[config.mk]
export PLATFORM = ihp-sg13g2
export DESIGN_NAME = hazard_unit
export DESIGN_NICKNAME = d
export VERILOG_FILES = /design/src/rtl/hazard_unit_pkg.sv /design/src/rtl/hazard_unit_sat_counter16.sv /design/src/rtl/hazard_unit.sv
export SDC_FILE = /design/constraint.sdc
export NUM_CORES = 1
export LEC_CHECK = 0
export BUFFER_PORTS_ARGS = -buffer_cell sg13g2_buf_2
export CORE_MARGIN = 22
export CORE_UTILIZATION = 56
export DETAILED_ROUTE_END_ITERATION = 16
export PLACE_DENSITY = 0.87
export SLEW_MARGIN = 20
export SYNTH_ARGS = -nofsm -noshare
export SYNTH_HDL_FRONTEND = slang
export SYNTH_HIERARCHICAL = 1
export SYNTH_SLANG_ARGS = --single-unit
export TNS_END_PERCENT = 1
[constraint.sdc]
create_clock -name clk -period 2.7 [get_ports clk]
set_input_delay 0.27 -clock clk [delete_from_list [all_inputs] [get_ports clk]]
set_output_delay 0.27 -clock clk [all_outputs]
set_load 0.01 [all_outputs]
[src/rtl/hazard_unit_pkg.sv]
// Shared pipeline definitions for the hazard unit: FSM state encoding and
// the widths of the bubble counter and the performance counters.
package hazard_unit_pkg;

  typedef enum logic [0:0] {
    RUN     = 1'b0,
    LU_WAIT = 1'b1
  } hazard_state_e;

  localparam int CNT_W  = 2;
  localparam int PERF_W = 16;
  localparam logic [PERF_W-1:0] PERF_MAX = {PERF_W{1'b1}};

endpackage : hazard_unit_pkg

[src/rtl/hazard_unit_sat_counter16.sv]
// 16-bit event counter that sticks at all-ones instead of wrapping,
// cleared asynchronously by the active-low reset.
module sat_counter16
  import hazard_unit_pkg::*;
(
  input  logic              clk,
  input  logic              reset,
  input  logic              en_i,
  output logic [PERF_W-1:0] count_o
);

  logic [PERF_W-1:0] count_q;
  logic [PERF_W-1:0] count_d;

  always_comb begin
    count_d = count_q;
    if (en_i && (count_q != PERF_MAX)) begin
      count_d = count_q + 1'b1;
    end
  end

  always_ff @(posedge clk or negedge reset) begin
    if (!reset) begin
      count_q <= '0;
    end else begin
      count_q <= count_d;
    end
  end

  assign count_o = count_q;

endmodule : sat_counter16

[src/rtl/hazard_unit.sv]
// Pipeline hazard unit: load-use bubble insertion with a programmable bubble
// count, IF/ID squash on taken branches/jumps, and stall/flush statistics.
module hazard_unit
  import hazard_unit_pkg::*;
#(
  parameter int LOAD_USE_CYCLES = 1
) (
  input  logic              clk,
  input  logic              reset,
  input  logic              memRead_ID_EX,
  input  logic [4:0]        rd_ID_EX,
  input  logic [4:0]        rs1_IF_ID,
  input  logic [4:0]        rs2_IF_ID,
  input  logic              useRs1,
  input  logic              useRs2,
  input  logic              branchTaken_EX,
  input  logic              jump_ID_EX,
  output logic              stall,
  output logic              pcWrite,
  output logic              ifidWrite,
  output logic              flush_IF_ID,
  output logic              busy,
  output logic [PERF_W-1:0] stallCount,
  output logic [PERF_W-1:0] flushCount
);

  if ((LOAD_USE_CYCLES < 1) || (LOAD_USE_CYCLES > 4)) begin : g_bad_load_use_cycles
    $fatal(1, "hazard_unit: LOAD_USE_CYCLES must be in 1..4");
  end

  localparam logic [CNT_W-1:0] CNT_RELOAD = CNT_W'(LOAD_USE_CYCLES - 1);
  localparam logic [CNT_W-1:0] CNT_LAST   = CNT_W'(1);

  hazard_state_e    state_q, state_d;
  logic [CNT_W-1:0] cnt_q, cnt_d;
  logic             hazard;
  logic             redirect;

  assign hazard = memRead_ID_EX && (rd_ID_EX != 5'd0) &&
                  ((useRs1 && (rd_ID_EX == rs1_IF_ID)) ||
                   (useRs2 && (rd_ID_EX == rs2_IF_ID)));
  assign redirect = branchTaken_EX || jump_ID_EX;

  // While reset is held the outputs stay at their free-running values even if
  // the hazard inputs are active, so gate everything on reset here.
  always_comb begin
    state_d     = state_q;
    cnt_d       = cnt_q;
    stall       = 1'b0;
    pcWrite     = 1'b1;
    ifidWrite   = 1'b1;
    flush_IF_ID = 1'b0;
    if (reset) begin
      unique case (state_q)
        RUN: begin
          if (redirect) begin
            flush_IF_ID = 1'b1;
            stall       = 1'b1;
          end else if (hazard) begin
            stall     = 1'b1;
            pcWrite   = 1'b0;
            ifidWrite = 1'b0;
            if (LOAD_USE_CYCLES > 1) begin
              state_d = LU_WAIT;
              cnt_d   = CNT_RELOAD;
            end
          end
        end
        LU_WAIT: begin
          stall     = 1'b1;
          pcWrite   = 1'b0;
          ifidWrite = 1'b0;
          cnt_d     = cnt_q - 1'b1;
          if (cnt_q == CNT_LAST) begin
            state_d = RUN;
          end
        end
        default: begin
          state_d = RUN;
          cnt_d   = '0;
        end
      endcase
    end
  end

  always_ff @(posedge clk or negedge reset) begin
    if (!reset) begin
      state_q <= RUN;
      cnt_q   <= '0;
    end else begin
      state_q <= state_d;
      cnt_q   <= cnt_d;
    end
  end

  assign busy = (state_q == LU_WAIT);

  // A redirect also raises stall, but that cycle is counted as a flush only.
  sat_counter16 u_stallCounter (
    .clk     (clk),
    .reset   (reset),
    .en_i    (stall && !flush_IF_ID),
    .count_o (stallCount)
  );

  sat_counter16 u_flushCounter (
    .clk     (clk),
    .reset   (reset),
    .en_i    (flush_IF_ID),
    .count_o (flushCount)
  );

endmodule : hazard_unit

==> results of run 1 <==
## per-layer routing
| layer | GRT usage (%) | vias up | wire length (µm) |
|---|---|---|---|
| Metal1 | - | 789 | - |
| Metal2 | 15.38 | 634 | 3336 |
| Metal3 | 9.709 | 14 | 2795 |
| Metal4 | 0 | 0 | 55 |
| Metal5 | 0 | - | 0 |
## flip-flops by register name (all words and copies together) (netlist names)
register,count
u_stallCounter/count_o,16
cnt_q,2
busy,1
u_flushCounter/count_o,16
## cells in the mapped netlist, drive strengths merged, types with 2 or more instances
cell type / count / area, µm²
a21o: 2 / 25.40
a21oi: 20 / 181.4
a22oi: 3 / 32.55
and2: 15 / 139.7
and3: 4 / 50.80
and4: 10 / 152.4
buf: 3 / 36.29
dfrbpq: 35 / 1715
inv: 6 / 32.66
mux2: 4 / 72.58
nand2: 7 / 50.80
nand2b: 3 / 27.22
nand3: 3 / 27.22
nand4: 8 / 87.09
nor2: 22 / 159.7
nor2b: 2 / 18.14
nor3: 2 / 18.14
nor4: 3 / 54.43
or2: 2 / 18.14
xnor2: 3 / 43.55
xor2: 15 / 217.7
## final timing paths
path	slack, ns	end	startpoint	cells after the start
setup / recovery	1.13	u_stallCounter/count_o[14]	rd_ID_EX[2]	9
hold / removal	0.27	cnt_q[0]	reset	1
setup reg to reg	1.38	u_stallCounter/count_o[14]	busy	6
hold reg to reg	0.28	cnt_q[1]	cnt_q[1]	1
max in group asynchronous	1.74	u_stallCounter/count_o[6]	reset	4
min in group clk	0.28	cnt_q[1]	cnt_q[1]	1
## layout make-up
class / count / area, µm²
Fill cell: 259 / 1504
Clock buffer: 9 / 130.6
Multi-Input combinational cell: 130 / 1399
Clock inverter: 5 / 27.22
Sequential cell: 35 / 1715
Timing Repair Buffer: 64 / 569.7
Inverter: 6 / 32.66
## metrics by stage
step / std cells / hold slack [ns] / worst slack, ns / power [mW] / util [%]
2_1_floorplan: 174 / 0.2536 / 1.152 / 0.8474 / -
3_3_place_gp: 235 / 0.2639 / 0.9997 / 0.9198 / 69.10
3_5_place_dp: 235 / 0.2732 / 0.9168 / 0.9273 / 69.10
4_1_cts: 249 / 0.2759 / 1.136 / 1.167 / 72.03
5_1_grt: 249 / 0.2660 / 1.018 / 1.200 / 72.03
6_report: 249 / 0.2748 / 1.134 / 1.158 / 72.03
## cell usage in the layout (no fill, tap or decap), types with 4 or more instances in the layout
cell      count
buf_1         6
and4_2        4
nor2_1       22
nand4_1       8
and3_1        4
and4_1        6
mux2_1        4
nand2_1       7
a21oi_1      20
buf_2        58
dfrbpq_1     35
inv_1        11
xor2_1       15
and2_1       13
buf_4         9
## where the power goes
| group | internal (mW) | switching, mW | total (mW) |
|---|---|---|---|
| logic | 0.0590 | 0.0639 | 0.123 |
| registers | 0.762 | 0.0314 | 0.793 |
| clock network | 0.127 | 0.115 | 0.242 |
## cells by family (layout without fill, tap and decap cells)
kind of cell | after synthesis | count (layout) | synth area share (%)
AOI/OAI and AO/OA | 26 | 26 | 7.807
xor gates and xnor gates | 18 | 18 | 8.210
buffers and inverters | 9 | 84 | 2.167
DFF | 35 | 35 | 53.88
muxes | 4 | 4 | 2.281
and+or+nand+nor | 82 | 82 | 25.66
==> reports/metrics.yaml, run 1 <==
run_status:
  status: "finished, final reports clean"
critical_path:
  criticalPathCategory: "input pin to flip-flop"
  end_kind: "flip-flop"
  critPathRequiredTime_ns: 2.79
  path_buf_inv: 1
  path_cells: "buf_2, xor2_1, nor4_2, a22oi_1, o21ai_1, and4_2, nand4_1, nor2_1, mux2_1"
  slowest_delay_ns: 0.27
  critPathMaxFanout: 6
  critPathSlowestCell: "and4_2"
  path_delay_family: "simple AND/OR/NAND/NOR gates"
  critPathArrivalTime_ns: 1.66
  startpoint_type: "input pin"
pwr:
  peakVddDrop_mv: 1.870
  power.density_nw_per_um2: 298.9
  p_leak_nw: 114.6
placement:
  hpwl_mm: 5.045
  io_buffers: 58
  globalplace.congestion: 0.6139
  place_area_um2: 3716
drt:
  vias: 1437
  via_per_inst: 5.771
  postRouteAntennaNets: 0
  remaining_drc_errors: 0
  drt-wirelength-per-cell_um: 24.85
  drt_iter0_markers: 87
  finalWirelength_mm: 6.187
  first_pass_iters: 4
floorplan:
  die-area_um2: 14250
  start_util_pct: 59.18
  io_pins: 59
  die_height_um: 119.4
  nWellTaps: 0
  fp.dieW_um: 119.4
  row_count: 19
  core_um2: 5378
flow_run:
  cap_violations: 0
cts:
  cts_buffers: 9
  cts_resized: 0
  holdBufCountCts: 0
  h-tree-depth: 3
  cts_root_buf: "buf_4"
  cts_num_sinks: 35
  clk_latency_ns: 0.21
  cts_setup_buffers: 0
  clockBufferDepth: 2
  cts_tree: "done"
  clkSlewWorstSetupHoldPaths_ns: 0.04
timing:
  fin_crit_sh_pct: 58.00
  fmax_mhz: 638.6
  fin_worst_skew_ns: 0.006294
  drv_fanout: 0
  hold_viol: 0
  final-setup-viol-count: 0
  tightest_slew_ns: 0.2298
  totalNegativeSetupSlack_ns: 0
  max_slew_margin_pct: 90.83
  finalCriticalPeriod_ns: 1.566
  rsz0062_at_grt: "no"
  drv_slew: 0
logic_synthesis:
  synth_seq_cells: 35
  netlist_instances: 174
  synth.avg_cell_area_um2: 18.29
  yosysWarnings: 5
  syn_area_um2: 3182
  synth.distinct_cells: 27
  yosysSeqAreaShare_pct: 53.88
  synth_flop_cell: "dfrbpq_1"
  synth_fp_nets: 196
finish:
  diodes: 0
  syn_to_final_growth_pct: 21.72
  final_cell_area_um2: 3874
  drive_above_1_share_pct: 30.12
  nets: 268
worst_hold_path:
  hp-class: "input pin to async pin"
global_routing:
  grt_max_degree: 9
  overflow: 0
  grt_pass1_wl_mm: 9.396
  antenna_found_initial: 0
  grt_usage_pct: 6.092
  first_global_vias: 1453
No activity file was read; power rests on OpenSTA's default activity.
==> run 2: changes to the inputs <==
--- a/config.mk
+++ b/config.mk
@@ -7,9 +7,9 @@
 export LEC_CHECK = 0
 export BUFFER_PORTS_ARGS = -buffer_cell sg13g2_buf_2
 export CORE_MARGIN = 22
-export CORE_UTILIZATION = 56
+export CORE_UTILIZATION = 52
 export DETAILED_ROUTE_END_ITERATION = 16
-export PLACE_DENSITY = 0.87
+export PLACE_DENSITY = 0.81
 export SLEW_MARGIN = 20
 export SYNTH_ARGS = -nofsm -noshare
 export SYNTH_HDL_FRONTEND = slang
==> constraint.sdc (replaced) <==
create_clock -name clk -period 1.6 [get_ports clk]
set_input_delay 0.16 -clock clk [delete_from_list [all_inputs] [get_ports clk]]
set_output_delay 0.16 -clock clk [all_outputs]
set_load 0.01 [all_outputs]
==> run 2 against run 1 <==
Power is 69% higher. Final cell count increased by 0.80%. Critical path depth is the same. Combinational power grew 66%. Non-clock buffer count increased by 2. Clock power grew 71%. First-iteration DRC count fell by 49%. Critical path type unchanged.
==> reports/metrics.yaml, run 2 (synthesis results as in run 1) <==
timing:
  fmax_mhz: 756.7
  totalNegativeSetupSlack_ns: 0  # unchanged
  hold_viol: 0  # unchanged
  fin_worst_skew_ns: 0.004777  # -0.001517 ns
  max_slew_margin_pct: 90.98  # +0.15 points
  drv_fanout: 0  # unchanged
  finalCriticalPeriod_ns: 1.321
  fin_crit_sh_pct: 82.59
  whs_ns: 0.1751  # -0.09972 ns
  tightest_slew_ns: 0.2260  # -0.003777 ns
  rsz0062_at_grt: "no"
  drv_slew: 0  # unchanged
  final-setup-viol-count: 0  # unchanged
drt:
  wl_metal2_mm: 3.119  # -6.5%
  remaining_drc_errors: 0  # unchanged
  wl_metal4_um: 114  # +110%
  drt_iter0_markers: 44  # -49%
  postRouteAntennaNets: 0  # unchanged
  first_pass_iters: 4  # unchanged
  wl_metal3_mm: 2.837  # +1.5%
  finalWirelength_mm: 6.072  # -1.9%
  drt-wirelength-per-cell_um: 24.19  # -2.6%
  via_per_inst: 5.797  # +0.45%
  vias: 1455  # +1.3%
cts:
  h-tree-depth: 3  # unchanged
  cts_root_buf: "buf_4"
  holdBufCountCts: 0  # unchanged
  cts_tree: "done"
  clockBufferDepth: 2  # unchanged
  clk_latency_ns: 0.21  # about the same
  cts_buffers: 9  # unchanged
  clkSlewWorstSetupHoldPaths_ns: 0.04  # about the same
  cts_resized: 0  # unchanged
  cts_num_sinks: 35  # unchanged
  cts_setup_buffers: 0  # unchanged
critical_path:
  end_kind: "flip-flop"
  critPathRequiredTime_ns: 1.70  # -1.09 ns
  crit_path_end: "u_stallCounter/count_o[14]"
  rr_startpoint: "busy"
  critPathMaxFanout: 3  # -3
  reg2regPathDepth: 5  # -1
  criticalPathCategory: "input pin to flip-flop"
  startpoint_type: "input pin"
  critPathArrivalTime_ns: 1.42  # -0.24 ns
  rrSetupSlack_ns: 0.33  # -1.05 ns
  r2r-end: "u_flushCounter/count_o[14]"
  crit_start: "rd_ID_EX[1]"
finish:
  final_cell_mix: "59 x buf_2, 35 x dfrbpq_1, 22 x nor2_1, 20 x a21oi_1, 15 x xor2_1"
  syn_to_final_growth_pct: 22.23
  diodes: 0  # unchanged
  final_common_cell: "buf_2"
  nets: 270  # +0.75%
  drive_above_1_share_pct: 30.28  # +0.16 points
pwr:
  power.density_nw_per_um2: 502.5  # +68%
  p_leak_nw: 146.6  # +28%
  p_total_mw: 1.955  # +69%
  peakVddDrop_mv: 5.025  # +170%
global_routing:
  grt_max_degree: 9  # unchanged
  antenna_found_initial: 0  # unchanged
  first_global_vias: 1516  # +4.3%
  grt_pass1_wl_mm: 9.230  # -1.8%
  grt_usage_pct: 5.849  # -0.24 points
  overflow: 0  # unchanged
placement:
  io_buffers: 58  # unchanged
  hpwl_mm: 4.960  # -1.7%
  globalplace.congestion: 0.5687  # -7.4%
floorplan:
  die-area_um2: 14940  # +4.8%
  start_util_pct: 54.14  # -5.0 points
  nWellTaps: 0  # unchanged
  die_height_um: 122.2  # +2.4%
  io_pins: 59  # unchanged
  row_count: 20  # +1
  core_um2: 5879  # +9.3%
  fp.dieW_um: 122.2  # +2.4%
run_status:
  status: "finished, final reports clean"
worst_hold_path:
  hp-class: "input pin to async pin"
flow_run:
  cap_violations: 0  # unchanged
run 2: layout make-up:
| class | instances | area (µm²) |
|---|---|---|
| Sequential cell | 35 | 1715 |
| Clock inverter | 5 | 27.22 |
| Inverter | 6 | 32.66 |
| Fill cell | 290 | 1989 |
| Multi-Input combinational cell | 130 | 1399 |
| Timing Repair Buffer | 66 | 586.1 |
| Clock buffer | 9 | 130.6 |
run 2: through the flow:
| stage | std cells | utilization [%] | instance area, µm² | setup slack, ns |
|---|---|---|---|---|
| after CTS | 251 | 66.17 | 3890 | 0.2890 |
| after global placement | 237 | 63.49 | 3732 | 0.09749 |
| after floorplan | 174 | - | 3182 | 0.1619 |
| final | 251 | 66.17 | 3890 | 0.2786 |
| after global routing | 251 | 66.17 | 3890 | 0.2150 |
| after detailed placement | 237 | 63.49 | 3732 | 0.05801 |
run 2: layer usage:
metal / vias up / GRT usage [%] / share of wire (%)
Metal5: - / 0 / 0
Metal1: 786 / - / -
Metal4: 0 / 0 / 1.9
Metal2: 652 / 14.06 / 51
Metal3: 17 / 9.847 / 47
run 2: worst min-delay path by stage:
stage | cells after the start | endpoint
after floorplan | 1 | cnt_q[1]
after global placement | 1 | cnt_q[1]
after detailed placement | 1 | cnt_q[1]
after CTS | 1 | u_stallCounter/count_o[4]
after global routing | 1 | u_stallCounter/count_o[4]
final | 1 | u_stallCounter/count_o[4]
run 2: worst max-delay path: stages:
cell and delay, ns:
buf_2 0.08, xor2_1 0.12, nor4_2 0.14, a22oi_1 0.11, o21ai_1 0.13, and4_2 0.22, nand4_1 0.16, nor2_1 0.13
mux2_1 0.18
run 2: power breakdown:
| part | internal [mW] | switching, mW |
|---|---|---|
| Combinational | 0.100 | 0.104 |
| Sequential | 1.28 | 0.0509 |
| Clock | 0.215 | 0.200 |
==> run 3: changes to the inputs <==
--- a/config.mk
+++ b/config.mk
@@ -5,11 +5,12 @@
 export SDC_FILE = /design/constraint.sdc
 export NUM_CORES = 1
 export LEC_CHECK = 0
+export ABC_AREA = 1
 export BUFFER_PORTS_ARGS = -buffer_cell sg13g2_buf_2
 export CORE_MARGIN = 22
-export CORE_UTILIZATION = 52
+export CORE_UTILIZATION = 49
 export DETAILED_ROUTE_END_ITERATION = 16
-export PLACE_DENSITY = 0.81
+export PLACE_DENSITY = 0.78
 export SLEW_MARGIN = 20
 export SYNTH_ARGS = -nofsm -noshare
 export SYNTH_HDL_FRONTEND = slang
==> constraint.sdc (replaced) <==
create_clock -name clk -period 1.1 [get_ports clk]
set_input_delay 0.11 -clock clk [delete_from_list [all_inputs] [get_ports clk]]
set_output_delay 0.11 -clock clk [all_outputs]
set_load 0.01 [all_outputs]
==> run 3 against run 2 <==
The run now ends with negative setup slack unresolved. Critical path depth increased by 2. Combinational power grew to 4.3 times the previous value. Core utilization increased by 0.91 points. Flip-flop and latch count did not move. Critical endpoint is now u_flushCounter/count_o[10].
==> reports/metrics.yaml, run 3 <==
logic_synthesis:
  synth.distinct_cells: 24  # -11%
  yosysSeqAreaShare_pct: 43.63  # -10 points
  yosys-top-cells-count: "50 x nand2_1, 38 x nand3_1, 35 x dfrbpq_1"
  synth_top_cell_area_share_pct: 43.63  # -10 points
  yosys.area.top_type: "dfrbpq_1"
  synth.avg_cell_area_um2: 14.19  # -22%
  synth_fp_nets: 299  # +53%
  synth.area.top_cells: "dfrbpq_1 44%, nand2_1 9.2%, nand2_2 8.9%"
  netlist_instances: 277  # +59%
  synth.most_common_cell: "nand2_1"
  syn_area_um2: 3930  # +23%
  synth_flop_cell: "dfrbpq_1"
  synth_seq_cells: 35  # unchanged
  yosysWarnings: 5  # unchanged
global_routing:
  grt_max_degree: 9  # unchanged
  first_global_vias: 2187  # +44%
  grt_usage_pct: 6.382  # +0.53 points
  antenna_found_initial: 0  # unchanged
  overflow: 0  # unchanged
  grt_pass1_wl_mm: 12.67  # +37%
pwr:
  p_leak_nw: 190.6  # +30%
  peakVddDrop_mv: 5.182  # +3.1%
  power.density_nw_per_um2: 682.3  # +36%
  p_total_mw: 3.553  # +82%
critical_path:
  startpoint_type: "flip-flop"
  critPathMaxFanout: 6  # +3
  critPathRequiredTime_ns: 1.20  # -0.50 ns
  r2r-end: "u_flushCounter/count_o[10]"
  critPathArrivalTime_ns: 1.54  # +0.12 ns
  rrSetupSlack_ns: -0.34  # -0.67 ns
  end_kind: "flip-flop"
  rr_startpoint: "u_flushCounter/count_o[0]"
  reg2regPathDepth: 11  # +6
  criticalPathCategory: "flip-flop to flip-flop"
drt:
  wl_metal2_mm: 4.380  # +40%
  wl_metal3_mm: 3.265  # +15%
  vias: 2079  # +43%
  first_pass_iters: 4  # unchanged
  wl_metal4_um: 251  # +120%
  postRouteAntennaNets: 0  # unchanged
  drt-wirelength-per-cell_um: 19.31  # -20%
  via_per_inst: 5.083  # -12%
  remaining_drc_errors: 0  # unchanged
  finalWirelength_mm: 7.897  # +30%
  drt_iter0_markers: 90  # +100%
timing:
  fin_ws_ns: -0.3354  # -0.6139 ns
  hold_viol: 0  # unchanged
  final-setup-viol-count: 32  # +32
  drv_slew: 0  # unchanged
  fin_crit_sh_pct: 130.5
  rsz0062_at_grt: "yes"
  max_slew_margin_pct: 91.07  # about the same
  totalNegativeSetupSlack_ns: -9.597  # -9.597 ns
  fmax_mhz: 696.7
  finalCriticalPeriod_ns: 1.435
  fin_worst_skew_ns: 0.003034  # -0.001743 ns
  whs_ns: 0.08872  # -0.08634 ns
  tightest_slew_ns: 0.2238  # -0.002257 ns
  drv_fanout: 0  # unchanged
cts:
  clockBufferDepth: 2  # unchanged
  h-tree-depth: 3  # unchanged
  clkSlewWorstSetupHoldPaths_ns: 0.04  # about the same
  clk_latency_ns: 0.22  # about the same
  cts_tree: "done"
  cts_num_sinks: 35  # unchanged
  cts_buffers: 9  # unchanged
  cts_root_buf: "buf_4"
floorplan:
  nWellTaps: 0  # unchanged
  die-area_um2: 17840  # +19%
  start_util_pct: 50.63  # -3.5 points
  die_height_um: 133.6  # +9.3%
  row_count: 23  # +15%
  fp.dieW_um: 133.6  # +9.3%
  core_um2: 7762  # +32%
  io_pins: 59  # unchanged
finish:
  syn_to_final_growth_pct: 32.50
  drive_above_1_share_pct: 36.19  # +5.9 points
  nets: 428  # +59%
  final_cell_mix: "65 x buf_2, 52 x buf_1, 49 x nand2_2, 38 x nand3_1"
  diodes: 0  # unchanged
  final_util_pct: 67.09  # +0.91 points
  final_cell_area_um2: 5207  # +34%
  final_common_cell: "buf_2"
  layout.cells.non_filler: 409  # +63%
worst_hold_path:
  min-delay-start: "reset"
  min_path_cells: 2
  hp-class: "input pin to flip-flop"
  min_to: "busy"
placement:
  io_buffers: 58  # unchanged
  hpwl_mm: 6.482  # +31%
  globalplace.congestion: 0.5728  # +0.72%
  place_ws_ns: -0.4114  # -0.4694 ns
  placed_cells: 394  # +66%
  place_area_um2: 4955  # +33%
run_status:
  violations: "negative setup slack"
  status: "finished with violations"
flow_run:
  cap_violations: 0  # unchanged
==> run 3: changes by cell type after synthesis, sizes merged, moves of 6 or more <==
| cell | before | now |
|---|---|---|
| nand3 | 3 | 38 |
| nand4 | 8 | 2 |
| and2 | 15 | 2 |
| inv | 6 | 31 |
| nor3 | 2 | 9 |
| nand2 | 7 | 82 |
| nor2 | 22 | 16 |
| a21oi | 20 | 8 |
| nor2b | 2 | 13 |
| and4 | 10 | 0 |
==> run 3: kinds of logic after synthesis <==
kind of cell | after synthesis | synth area share [%]
flops | 35 | 43.63
compound gates | 14 | 3.232
simple gates | 171 | 39.34
xor+xnor | 19 | 7.018
buf+inv | 38 | 6.787
==> run 3: cell type report <==
class	count	area (µm²)
sequential	35	1718
fill	411	2555
timing repair buffer	125	1129
inverter	31	185.1
clock buffer	9	130.6
multi-input combinational	204	2018
clock inverter	5	27.22
==> run 3: what timing repair did <==
| item | 4_1_cts | 5_1_grt |
|---|---|---|
| gates resized for setup | 11 | 17 |
| hold buffers | 0 | 0 |
| pin swaps | 4 | 3 |
| setup buffers | 1 | 0 |
| endpoints found under the setup margin | 32 | 33 |
==> run 3: how the worst max path moves through the flow <==
stage                              startpoint                          to  cells past startpoint
finish              u_flushCounter/count_o[0]  u_flushCounter/count_o[10]                     11
global route        u_flushCounter/count_o[0]   u_flushCounter/count_o[5]                     11
CTS                 u_stallCounter/count_o[1]   u_stallCounter/count_o[2]                     10
detailed placement  u_stallCounter/count_o[1]   u_stallCounter/count_o[2]                     10
global placement    u_stallCounter/count_o[1]   u_stallCounter/count_o[8]                     10
floorplan           u_flushCounter/count_o[0]   u_flushCounter/count_o[0]                     11
==> run 3: per-layer routing <==
metal / GRT usage (%) / share of wire, %
Metal5: 0 / 0
Metal4: 0 / 3.2
Metal3: 9.652 / 41
Metal2: 16.78 / 55
==> run 3: report_power, final <==
group	internal [mW]	total, mW	switching [mW]
clock	0.313	0.596	0.284
combinational	0.430	0.887	0.456
sequential	1.99	2.07	0.0773
total	2.74	3.55	0.817
==> run 3: critical path, cell delays in order (launching register included) <==
cell	delay, ns
dfrbpq_1	0.19
nand2_2	0.06
nor3_2	0.08
nand4_1	0.17
nor3_2	0.11
nand3_1	0.13
nor3_2	0.10
nand3_1	0.15
buf_4	0.13
buf_2	0.08
nand3_1	0.05
nand2_1	0.06
